[src/rtl/aha_sram_ctrl_pkg.sv]
// Shared types and helpers for the AHB-Lite to single-port SRAM controller.
package aha_sram_ctrl_pkg;

  typedef enum logic [2:0] {
    ST_IDLE,
    ST_WR_DATA,
    ST_RD_DATA,
    ST_RD_DEFER,
    ST_ERR1,
    ST_ERR2
  } state_e;

  localparam logic [1:0] HTRANS_IDLE   = 2'b00;
  localparam logic [1:0] HTRANS_BUSY   = 2'b01;
  localparam logic [1:0] HTRANS_NONSEQ = 2'b10;
  localparam logic [1:0] HTRANS_SEQ    = 2'b11;

  localparam logic HRESP_OKAY  = 1'b0;
  localparam logic HRESP_ERROR = 1'b1;

  // Lanes covered by a 2^hsize access, start aligned down to the access size.
  function automatic logic [7:0] byte_strb(input logic [2:0] hsize, input logic [2:0] addr);
    logic [7:0] s;
    case (hsize)
      3'd0:    s = 8'h01 << addr;
      3'd1:    s = 8'h03 << {addr[2:1], 1'b0};
      3'd2:    s = 8'h0F << {addr[2], 2'b00};
      3'd3:    s = 8'hFF;
      default: s = 8'h00;
    endcase
    return s;
  endfunction

endpackage

[src/rtl/aha_ahb_sram_ctrl.sv]
// AHB-Lite subordinate for one single-port SRAM macro; zero-wait accesses with a
// single wait state when a read address phase collides with a write data phase.
module aha_ahb_sram_ctrl
  import aha_sram_ctrl_pkg::*;
#(
  parameter int ADDR_WIDTH = 12,
  parameter int DATA_WIDTH = 64
) (
  input  logic                    CLK,
  input  logic                    RESET,
  input  logic                    HSEL,
  input  logic [31:0]             HADDR,
  input  logic [1:0]              HTRANS,
  input  logic                    HWRITE,
  input  logic [2:0]              HSIZE,
  input  logic [DATA_WIDTH-1:0]   HWDATA,
  input  logic                    HREADY,
  output logic                    HREADYOUT,
  output logic                    HRESP,
  output logic [DATA_WIDTH-1:0]   HRDATA,
  output logic                    SRAM_CEn,
  output logic [DATA_WIDTH/8-1:0] SRAM_WEn,
  output logic [ADDR_WIDTH-1:0]   SRAM_A,
  output logic [DATA_WIDTH-1:0]   SRAM_D,
  input  logic [DATA_WIDTH-1:0]   SRAM_Q
);

  localparam int LANES = DATA_WIDTH / 8;

  state_e                  state_q, state_d;
  logic                    hreadyout_q, hreadyout_d;
  logic                    hresp_q, hresp_d;
  logic [ADDR_WIDTH-1:0]   waddr_q, waddr_d;
  logic [ADDR_WIDTH-1:0]   raddr_q, raddr_d;
  logic [LANES-1:0]        strb_q, strb_d;

  logic                    accept;
  logic                    size_err;
  logic                    port_free;
  logic                    rd_now;
  logic [ADDR_WIDTH-1:0]   haddr_word;
  logic                    unused_ok;

  assign accept     = HSEL & HTRANS[1] & HREADY;
  assign size_err   = HSIZE[2];
  assign haddr_word = HADDR[ADDR_WIDTH+2:3];
  assign unused_ok  = ^{HADDR[31:ADDR_WIDTH+3], HTRANS[0]};

  // The port is ours for an address-phase read only when no write data phase is active.
  assign port_free = (state_q == ST_IDLE) || (state_q == ST_RD_DATA) || (state_q == ST_ERR2);
  assign rd_now    = accept & ~HWRITE & ~size_err & port_free;

  always_comb begin
    state_d     = state_q;
    hreadyout_d = 1'b1;
    hresp_d     = HRESP_OKAY;
    waddr_d     = waddr_q;
    raddr_d     = raddr_q;
    strb_d      = strb_q;
    case (state_q)
      ST_RD_DEFER: state_d = ST_RD_DATA;
      ST_ERR1:     state_d = ST_ERR2;
      default: begin
        if (accept) begin
          if (size_err) begin
            state_d = ST_ERR1;
          end else if (HWRITE) begin
            state_d = ST_WR_DATA;
            waddr_d = haddr_word;
            strb_d  = byte_strb(HSIZE, HADDR[2:0]);
          end else if (state_q == ST_WR_DATA) begin
            state_d = ST_RD_DEFER;
            raddr_d = haddr_word;
          end else begin
            state_d = ST_RD_DATA;
          end
        end else begin
          state_d = ST_IDLE;
        end
      end
    endcase
    case (state_d)
      ST_RD_DEFER: hreadyout_d = 1'b0;
      ST_ERR1: begin
        hreadyout_d = 1'b0;
        hresp_d     = HRESP_ERROR;
      end
      ST_ERR2:     hresp_d = HRESP_ERROR;
      default:     hreadyout_d = 1'b1;
    endcase
  end

  always_ff @(posedge CLK or posedge RESET) begin
    if (RESET) begin
      state_q     <= ST_IDLE;
      hreadyout_q <= 1'b1;
      hresp_q     <= HRESP_OKAY;
    end else begin
      state_q     <= state_d;
      hreadyout_q <= hreadyout_d;
      hresp_q     <= hresp_d;
    end
  end

  always_ff @(posedge CLK) begin
    waddr_q <= waddr_d;
    raddr_q <= raddr_d;
    strb_q  <= strb_d;
  end

  // SRAM port mux; held quiet while reset is asserted so an in-flight write is dropped.
  always_comb begin
    SRAM_CEn = 1'b1;
    SRAM_WEn = '1;
    SRAM_A   = '0;
    if (!RESET) begin
      case (state_q)
        ST_WR_DATA: begin
          SRAM_CEn = 1'b0;
          SRAM_WEn = ~strb_q;
          SRAM_A   = waddr_q;
        end
        ST_RD_DEFER: begin
          SRAM_CEn = 1'b0;
          SRAM_A   = raddr_q;
        end
        default: begin
          if (rd_now) begin
            SRAM_CEn = 1'b0;
            SRAM_A   = haddr_word;
          end
        end
      endcase
    end
  end

  assign HREADYOUT = hreadyout_q;
  assign HRESP     = hresp_q;
  assign HRDATA    = SRAM_Q;
  assign SRAM_D    = HWDATA;

endmodule

[config.mk]
export PLATFORM = asap7
export DESIGN_NAME = aha_ahb_sram_ctrl
export DESIGN_NICKNAME = d
export VERILOG_FILES = /design/src/rtl/aha_sram_ctrl_pkg.sv /design/src/rtl/aha_ahb_sram_ctrl.sv
export SDC_FILE = /design/constraint.sdc
export NUM_CORES = 1
export LEC_CHECK = 0
export BUFFER_PORTS_ARGS = -buffer_cell BUFx3_ASAP7_75t_R
export CAP_MARGIN = 5
export CORE_UTILIZATION = 38
export CORNER = TC
export DETAILED_ROUTE_END_ITERATION = 6
export MAX_ROUTING_LAYER = M5
export PLACE_DENSITY_LB_ADDON = 0.12
export REMOVE_ABC_BUFFERS = 1
export SKIP_LAST_GASP = 1
export SLEW_MARGIN = 20
export SYNTH_ARGS = -nofsm -noshare
export SYNTH_HDL_FRONTEND = slang
export SYNTH_SLANG_ARGS = --single-unit
[constraint.sdc]
# times in ps, capacitances in fF
create_clock -name CLK -period 240 [get_ports CLK]
set_input_delay 12 -clock CLK [delete_from_list [all_inputs] [get_ports CLK]]
set_output_delay 12 -clock CLK [all_outputs]
set_load 1 [all_outputs]
==> results by group, run 1 <==
Power and ir drop
  – PwrDens: 19200 nW/um^2
  – Clock power share: between 15 and 20%
  – Cell Int Power: about 0.00053 W
  – Net switching power of the design: between 0.0002 and 0.0003 W
  – Flop pwr share: roughly two fifths
  – Peak VDD IR: slightly above 4 mV
  – Switching Share: 32.7%
  – P_leak: roughly 42 nW
  – Total power: 0.000783 W
  – Combinational share of power: 44.4%

Place
  – Gp weighted congestion: 0.818
  – Pre-CTS setup slack: roughly 12 ps
  – DPL Wire Length: 2.00 mm
  – IO Port Bufs: 46
  – DP Area: 37.0 um^2

GRT
  – Grt peak-use layer: M5
  – Gr ovfl total: 0
  – Vias in the first global route: between 2000 and 3000
  – GRT Util Overall: between 20% and 30%
  – Largest net degree at the start of global routing: 29
  – M4 Usage GRT: about 16%
  – M3 Use GR: between 15 and 20%
  – First-pass GRT wire length: approximately 2.8 mm
  – M2 Use GR: 15.8%

STA
  – Fmax: about 3400 MHz
  – Slew HR: about 65%
  – Final hold violations: 0
  – Worst Hold Margin: between 1.5 and 2 ps
  – Slew Viols, Final: 0
  – Slew @ Worst Pin: between 100 and 150 ps
  – Min Tclk post-route: 293 ps
  – Final WS setup: -53.4 ps
  – Unrepaired setup endpoints after global routing: yes
  – Fin crit share: 122%
  – Clock Skew: slightly above 4 ps
  – Setup Viol. Count Final: 22

Cells and area
  – Synth-to-Final Area Change: 1.93%
  – Post-layout util: 40.1%
  – Share of layout cells above drive strength 1: between 50% and 60%
  – Footprint of the multi-input gates: 16.2 um^2
  – Final Cell Area: slightly above 40 um^2
  – Sequential Area: between 10 and 15 um^2
  – Layout Nets: between 500 and 600
  – # fillers: between 500 and 600
  – Diode count: 0

Critical path
  – Critical Path RT: approximately 230 ps
  – CP endpoint kind: output port
  – Setup CP Type: reg2out
  – Startpoint Class: flop
  – CP max FO: 8
  – CP arrival: around 280 ps

Clock tree
  – CTS Buf Count: 5
  – CTS tree: built
  – Clock-pin slew on the worst setup and hold paths: 39 ps
  – Worst skew pair latency: between 50 and 60 ps
  – H-tree Lvls: 2
  – CTS Buffer Depth: 2
  – Clock Sinks: 36
  – Clock root buffer: BUFx2

Outcome
  – Status: finished, violations left
  – Failing checks: setup timing

Floorplanning
  – Die ar.: around 150 um^2
  – Top-level I/O count: 321
  – DIE WIDTH: between 10 and 15 um
  – Row cnt: 37
  – CORE AREA: slightly above 100 um^2
  – Starting Density: approximately 40%
  – Die H: about 12 um

Yosys
  – Synth warn: 1
  – Yosys cell types: 31
  – Syn_area_per_cell: between 0.1 and 0.15 um^2
  – Register area share after synthesis: between 20% and 30%
  – Cells after synthesis: 374
  – Flip-flop and latch count after synthesis: 36
  – Synthesized cell area: 40.1 um^2

Worst hold path
  – Hold WC Path Type: in2reg

Drt
  – M4 routed WL: 391 um
  – Final ANT Viol Nets: 0
  – DR WL M3: 480 um
  – Routed M2 length: around 350 um
  – Via count: slightly below 3000
  – Wire per inst: approximately 5.6 um
  – Vias/cell: 7.14
  – Drt first pass iters: 4
  – DR DRC count: 0
  – Final wirelength: roughly 2.3 mm
  – Iteration-0 DRC Markers: between 50 and 60

Flow run
  – Max-cap violations: 0
==> power by group through the flow <==
| stage | sequential, W | clock, W | combinational, W |
|---|---|---|---|
| finish | 0.000308 | 0.000127 | 0.000347 |
| global route | 0.000311 | 0.000131 | 0.000363 |
| CTS | 0.000309 | 0.000127 | 0.000347 |
| detailed placement | 0.000318 | 0 | 0.000314 |
| global placement | 0.000317 | 0 | 0.000314 |
| floorplan | 0.000321 | 0 | 0.000204 |
==> cells in the final DEF, fill, tap and decap left out, types with 2 or more instances in the layout <==
| cell | netlist | layout |
|---|---|---|
| AND2x2 | 3 | 3 |
| AND3x1 | 15 | 14 |
| AND3x2 | 3 | 2 |
| AND3x4 | 0 | 2 |
| AO21x1 | 12 | 12 |
| AO21x2 | 9 | 9 |
| AO22x1 | 12 | 12 |
| AO32x1 | 2 | 2 |
| AOI21x1 | 2 | 2 |
| BUFx10 | 0 | 2 |
| BUFx2 | 135 | 28 |
| BUFx3 | 9 | 64 |
| BUFx6f | 4 | 9 |
| DFFASRHQNx1 | 4 | 4 |
| DFFHQNx1 | 32 | 32 |
| INVx1 | 35 | 35 |
| INVx5 | 0 | 2 |
| NAND2x1 | 4 | 4 |
| OA211x2 | 13 | 13 |
| OA21x2 | 34 | 34 |
| OA31x2 | 4 | 4 |
| OAI21x1 | 4 | 4 |
| OR3x1 | 11 | 11 |
| OR4x1 | 14 | 14 |
| OR5x1 | 3 | 3 |
| TIEHIx1 | 1 | 4 |
==> cells by family after synthesis <==
group                  after synthesis  share of synthesized area [%]
other                                1                          0.109
buffers and inverters              187                           33.0
flip-flops                          36                           27.1
AND/OR/NAND/NOR                     58                           14.0
AO/OA/AOI/OAI                       92                           25.8
==> path summary, 6_finish.rpt <==
check | startpoint | endpoint | slack [ps] | cells past startpoint
worst max-delay path | HRESP | SRAM_A[10] | -53 | 7
worst min-delay path | HADDR[9] | raddr_q[6] | 2 | 4
worst max register to register | HRESP | HRESP | -1 | 6
worst min register to register | strb_q[1] | strb_q[1] | 49 | 1
max in group asynchronous | RESET | HREADYOUT | 168 | 3
min in group asynchronous | RESET | HRESP | 34 | 3
==> layout make-up <==
cell class | count | share of cell area (%)
Clock buffer | 7 | 1.89
Timing Repair Buffer | 97 | 21.7
Clock inverter | 1 | 0.250
Tap cell | 74 | 5.28
Sequential cell | 36 | 26.6
Multi-Input combinational cell | 150 | 39.6
Inverter | 38 | 4.35
Tie cell | 4 | 0.428
==> worst max-delay path: stages (launching register included) <==
cell and delay (ps):
DFFASRHQNx1 65, BUFx6f 25, INVx5 8, AND3x4 31
BUFx6f 20, OA211x2 31, OA21x2 25, BUFx3 18
==> flip-flops by register name, indices dropped and copies added, names as in the netlist <==
register,flops
raddr_q,12
waddr_q,12
strb_q,8
state_q,2
HREADYOUT,1
HRESP,1
==> what timing repair did <==
action                                  in CTS  in global routing
endpoints found under the setup margin      21                 26
resized for setup                            8                  2
gates cloned                                 2                  0
hold buffers                                22                  0
hold endpoints to repair                    27                  0
setup buffers                                7                  1
pin swaps                                    1                  6
==> cell usage after synthesis <==
| cell | instances | area [um^2] |
|---|---|---|
| BUFx3 | 9 | 0.787 |
| NOR3x1 | 1 | 0.160 |
| AND2x2 | 3 | 0.262 |
| OA21x2 | 34 | 3.47 |
| AO22x1 | 12 | 1.57 |
| AO21x1 | 12 | 1.05 |
| AND3x2 | 3 | 0.306 |
| DFFHQNx1 | 32 | 9.33 |
| BUFx2 | 135 | 9.84 |
| BUFx12f | 1 | 0.262 |
| AND3x1 | 15 | 1.31 |
| OA31x2 | 4 | 0.875 |
| DFFASRHQNx1 | 4 | 1.52 |
| INVx2 | 1 | 0.0583 |
| NAND3x1 | 1 | 0.160 |
| NOR2x1 | 1 | 0.0875 |
| OR5x1 | 3 | 0.350 |
| OR4x1 | 14 | 1.43 |
| AO32x1 | 2 | 0.233 |
| NAND2x2 | 1 | 0.146 |
| OA211x2 | 13 | 1.52 |
| TIEHIx1 | 1 | 0.0437 |
| OR2x2 | 1 | 0.0875 |
| NAND2x1 | 4 | 0.350 |
| INVx4 | 2 | 0.175 |
| AOI21x1 | 2 | 0.233 |
| INVx1 | 35 | 1.53 |
| OAI21x1 | 4 | 0.467 |
| AO21x2 | 9 | 0.919 |
| OR3x1 | 11 | 0.962 |
| BUFx6f | 4 | 0.583 |
==> routing by layer <==
metal | vias to the layer above | share of wire, %
M2 | 1350 | 16
M7 | - | 0
M1 | 1038 | -
M6 | 0 | 0
M4 | 343 | 17
M5 | 0 | 46
M3 | 176 | 21
==> per-stage QoR <==
stage | TNS [ps] | cells
2_1_floorplan | -1030 | 228
3_3_place_gp | 0 | 367
3_5_place_dp | 0 | 367
4_1_cts | -952 | 406
5_1_grt | -1144 | 407
6_report | -966 | 407
(Power assumes the default switching activity.)
==> run 2, diff against run 1 <==
CELL_PAD_IN_SITES_DETAIL_PLACEMENT = 0   (was not set)
CELL_PAD_IN_SITES_GLOBAL_PLACEMENT = 1   (was not set)
CORE_UTILIZATION = 25   (was 38)
PLACE_DENSITY_LB_ADDON = 0.2   (was 0.12)
==> run 2 against run 1 <==
Count of clock-buffer cells in the layout up 1. Core utilization shrank 14 points. Highest routed layer unchanged. Combinational power about the same. Register-to-register slack worse by 5 ps. Critical path depth unchanged. Global-route usage shrank 4.3 points. The run still ends with setup timing unresolved.
==> results by group, run 2 (same netlist as run 1, synthesis figures left out) <==
Outcome
  – Status: finished, violations left
  – Failing checks: setup timing

GRT
  – Vias in the first global route: around 2700
  – GRT Util Overall: 18.9%
  – Gr ovfl total: 0
  – Largest net degree at the start of global routing: 29
  – First-pass GRT wire length: about 3.2 mm

Clock tree
  – Clock-pin slew on the worst setup and hold paths: 24 ps
  – CTS Buffer Depth: 2
  – H-tree Lvls: 2
  – Clock root buffer: BUFx4
  – Worst skew pair latency: approximately 56 ps
  – Clock Sinks: 36
  – CTS tree: built
  – CTS Buf Count: 5

STA
  – Fin crit share: 121%
  – Slew @ Worst Pin: between 100 and 150 ps
  – Unrepaired setup endpoints after global routing: yes
  – Setup Viol. Count Final: 35
  – Final hold violations: 0
  – Slew HR: 66.3%
  – Clock Skew: between 3 and 4 ps
  – Fmax: roughly 3400 MHz
  – Slew Viols, Final: 0
  – Min Tclk post-route: 290 ps
  – Final WS setup: -50.5 ps

Floorplanning
  – DIE WIDTH: around 15 um
  – Die H: roughly 15 um
  – Starting Density: 25.6%
  – CORE AREA: around 160 um^2
  – Top-level I/O count: between 300 and 400
  – Row cnt: between 40 and 50
  – Die ar.: 215 um^2

Power and ir drop
  – Total power: 0.000783 W
  – Peak VDD IR: roughly 4.1 mV
  – P_leak: 39.9 nW
  – PwrDens: a little under 20000 nW/um^2

Cells and area
  – Most frequent cells in the layout: 62 x BUFx3, 35 x INVx1, 34 x OA21x2, 32 x DFFHQNx1, 18 x BUFx2
  – Most common cell after layout, fill and taps aside: BUFx3
  – Diode count: 0
  – Share of layout cells above drive strength 1: a little over half
  – Post-layout util: 25.8%
  – Synth-to-Final Area Change: 0.765%
  – Layout Nets: 492
  – Biggest regs: raddr_q x12, waddr_q x12, strb_q x8

Worst hold path
  – Hold WC Path Type: in2reg
  – Hold path start: HADDR[2]
  – Worst Hold End: strb_q[0]
  – Hold path cells: 4

Drt
  – Final wirelength: 2.66 mm
  – DR DRC count: 0
  – Wire per inst: ~6.4 um
  – Vias/cell: ~7
  – Drt first pass iters: 4
  – Via count: 2909
  – Iteration-0 DRC Markers: 90
  – Final ANT Viol Nets: 0

Critical path
  – Reg2Reg Setup Slack: -6 ps
  – CP endpoint kind: output port
  – Critical R2R Launch: HRESP
  – R2R Path End: waddr_q[4]
  – Critical Path RT: 228 ps
  – CP max FO: 7
  – Startpoint Class: flop
  – CP arrival: 278 ps
  – Critical Path Start: HRESP
  – Setup CP Type: reg2out
  – FF-to-FF path depth: 6

Place
  – Gp weighted congestion: roughly 0.79
  – DPL Wire Length: 2.39 mm
  – Pre-CTS setup slack: -6.18 ps
  – IO Port Bufs: 46

Flow run
  – Max-cap violations: 0
-- run 2: cell count changes in the layout (fill, tap and decap cells not counted), moves of 2 or more --
cell   delta
INVx5     -2
BUFx3     -2
BUFx4     +5
BUFx2    -10
-- run 2: where the power goes --
group / total (W) / internal, W / switching (W)
combinational: 0.000347 / 0.000182 / 0.000165
sequential: 0.000309 / 0.000286 / 0.0000233
clock: 0.000126 / 0.0000633 / 0.0000630
total: 0.000783 / 0.000531 / 0.000251
-- run 2: what timing repair did --
action                                  4_1_cts  5_1_grt
endpoints found under the setup margin       41       41
hold buffers                                 16        0
setup buffers                                 5        2
hold endpoints to repair                     18        0
pin swaps                                     8        5
gates resized for setup                       1        7
gates cloned                                  0        1
-- run 2: final cells by class --
| cell class | count | area, um^2 |
|---|---|---|
| tie cells | 4 | 0.175 |
| flip-flops and latches | 36 | 10.8 |
| clock buffers | 8 | 0.860 |
| well taps | 92 | 2.68 |
| repair buffers | 87 | 7.87 |
| multi-input cells | 150 | 16.2 |
| inverters | 38 | 1.76 |
| fillers | 731 | 116 |
-- run 2: worst max-delay path: stages (launching register included) --
cell and delay (ps):
DFFASRHQNx1 61, BUFx6f 23, INVx4 8, AND3x4 29
BUFx6f 21, OA211x2 32, OA21x2 26, BUFx3 19
-- run 2: worst max path at each step --
stage,endpoint,slack [ps],cells past startpoint
finish,SRAM_A[6],-50,7
global route,SRAM_A[10],-57,6
CTS,SRAM_A[6],-49,7
detailed placement,strb_q[2],-6,5
global placement,strb_q[2],-5,5
floorplan,strb_q[2],-55,4
-- run 2: per-layer routing --
layer  share of wire (%)  wire length [um]  up-vias  global-route usage [%]
M1                     -                 -     1018                       -
M2                    14               375     1356                    11.2
M3                    16               421      209                    9.34
M4                    29               766      326                    22.5
M5                    41              1090        0                    37.1
M6                     0                 0        0                       -
M7                     0                 0        -                       -
-- run 2: per-stage QoR --
| step | area [um^2] | TNS, ps | std cells | hold WS (ps) |
|---|---|---|---|---|
| final | 40.4 | -1006 | 415 | 2.53 |
| after global routing | 40.4 | -1367 | 415 | 2.43 |
| after CTS | 39.8 | -955 | 412 | 1.95 |
| after detailed placement | 37.3 | -83.6 | 383 | 24.0 |
| after global placement | 37.3 | -51.8 | 383 | 24.0 |
| after floorplan | 28.7 | -1030 | 228 | 17.4 |
==> run 3, diff against run 2 <==
PLACE_DENSITY_LB_ADDON = 0.1   (was 0.2)
REMOVE_ABC_BUFFERS = not set   (was 1)
==> run 3 against run 2 <==
Critical path type unchanged. Largest power group unchanged. Critical endpoint is now SRAM_A[0]. The flow still finishes with violations (setup timing). Critical path depth is 1 lower. Via count is 4.6% lower. Register-to-register slack worse by 2 ps. Hold slack worse by 0.64 ps. Sequential cell count stayed put. Fmax is 1.9% higher. Highest routed layer unchanged. Non-clock buffer count is 9 higher.
==> results by group, run 3 (same netlist as run 1, synthesis figures left out) <==
Outcome
  – Status: finished, violations left
  – Failing checks: setup timing

Cells and area
  – Synth-to-Final Area Change: 5.57%
  – Biggest regs: raddr_q x12, waddr_q x12, strb_q x8
  – Footprint of the multi-input gates: about 16 um^2
  – # fillers: between 700 and 800
  – Sequential Area: roughly 11 um^2
  – Post-layout util: a little over a quarter
  – Layout Nets: ~500
  – Most frequent cells in the layout: 61 x BUFx3, 35 x INVx1, 34 x OA21x2, 32 x DFFHQNx1
  – Most common cell after layout, fill and taps aside: BUFx3
  – Share of layout cells above drive strength 1: 53.6%
  – Diode count: 0

Drt
  – DR DRC count: 0
  – Final wirelength: 951 um
  – DR WL M3: approximately 400 um
  – Iteration-0 DRC Markers: 38
  – Final ANT Viol Nets: 0
  – Wire per inst: 2.24 um
  – Via count: between 2000 and 3000
  – M4 routed WL: between 90 and 100 um
  – Vias/cell: 6.54
  – Drt first pass iters: 3
  – Routed M2 length: slightly below 400 um

Flow run
  – Max-cap violations: 0

Clock tree
  – H-tree Lvls: 2
  – CTS Buffer Depth: 2
  – Clock root buffer: BUFx4
  – Worst skew pair latency: roughly 56 ps
  – CTS Buf Count: 5
  – Clock-pin slew on the worst setup and hold paths: between 20 and 25 ps
  – Clock Sinks: 36
  – CTS tree: built

STA
  – Final hold violations: 0
  – Slew @ Worst Pin: 104 ps
  – Fin crit share: 119%
  – Clock Skew: approximately 3.7 ps
  – Min Tclk post-route: approximately 290 ps
  – Final WS setup: -45.1 ps
  – Fmax: about 3500 MHz
  – Unrepaired setup endpoints after global routing: yes
  – Worst Hold Margin: about 1.9 ps
  – Slew Viols, Final: 0
  – Slew HR: roughly 67%
  – Setup Viol. Count Final: 42

Critical path
  – Reg2Reg Setup Slack: -8 ps
  – Setup CP Type: reg2out
  – FF-to-FF path depth: 8
  – R2R Path End: HRESP
  – CP endpoint kind: output port
  – Critical R2R Launch: HRESP
  – Startpoint Class: flop
  – CP max FO: 4
  – Critical Path RT: between 200 and 250 ps
  – CP arrival: ~270 ps

Power and ir drop
  – PwrDens: 19000 nW/um^2
  – P_leak: between 40 and 50 nW
  – Total power: approximately 0.00080 W
  – Peak VDD IR: around 2.9 mV

Place
  – DPL Wire Length: around 640 um
  – Gp weighted congestion: about 0.54
  – IO Port Bufs: 46
  – Pre-CTS setup slack: around 8.2 ps

Floorplanning
  – Starting Density: roughly a quarter
  – Die H: 14.7 um
  – Die ar.: between 200 and 250 um^2
  – Row cnt: 46
  – CORE AREA: around 160 um^2
  – DIE WIDTH: between 10 and 15 um
  – Top-level I/O count: 321

Worst hold path
  – Hold path start: HSIZE[1]
  – Hold path cells: 4
  – Hold WC Path Type: in2reg
  – Worst Hold End: strb_q[3]

GRT
  – Gr ovfl total: 0
  – First-pass GRT wire length: roughly 1.4 mm
  – GRT Util Overall: around 6.9%
  – Largest net degree at the start of global routing: 29
  – Vias in the first global route: approximately 2700
[run 3: cell types whose count changed in the layout (fill, tap and decap cells not counted), sizes merged]
cell  delta
INV      +1
BUF      +8
[run 3: area by class of cell]
cell class / instances / area share [%]
Clock buffer: 7 / 1.86
Tie cell: 4 / 0.414
Inverter: 38 / 4.17
Sequential cell: 36 / 25.6
Timing Repair Buffer: 96 / 22.5
Clock inverter: 1 / 0.172
Multi-Input combinational cell: 150 / 38.9
Tap cell: 92 / 6.34
[run 3: how the worst max path moves through the flow]
stage	slack (ps)	endpoint	cells after the start	startpoint
after floorplan	11	raddr_q[0]	5	state_q[0]
after global placement	7	strb_q[5]	6	state_q[1]
after detailed placement	8	strb_q[1]	6	HRESP
after CTS	-48	SRAM_A[3]	6	state_q[1]
after global routing	-54	SRAM_A[0]	6	state_q[1]
final	-45	SRAM_A[0]	6	state_q[1]
[run 3: repair_timing]
item,CTS,global route
setup buffers,8,1
hold endpoints to repair,20,0
cloned,1,4
endpoints found under the setup margin,21,44
gates resized for setup,9,21
pin swaps,14,8
hold buffers,16,0
[run 3: worst max-delay path: stages (launching register included)]
cell         delay, ps
DFFASRHQNx1         67
BUFx6f              25
AND3x4              30
BUFx6f              20
OA211x2             30
OA21x2              25
BUFx3               19
[run 3: metrics by stage]
step                      cells  setup TNS (ps)  cell area [um^2]
after global routing        424           -1271              42.3
after detailed placement    386               0              37.8
after floorplan             377               0              40.2
final                       424            -946              42.3
after global placement      386               0              37.8
after CTS                   419           -1173              41.0
[run 3: power by group]
group | internal [W] | switching [W]
Clock | 0.0000609 | 0.0000630
Combinational | 0.000202 | 0.000169
Sequential | 0.000286 | 0.0000228
[run 3: layer usage]
metal	vias up	track usage, %	share of wire (%)
M5	0	2.06	6.8
M4	272	2.88	10
M3	105	9.76	42
M7	-	-	0
M2	1362	11.2	41
M1	1035	-	-
M6	0	-	0
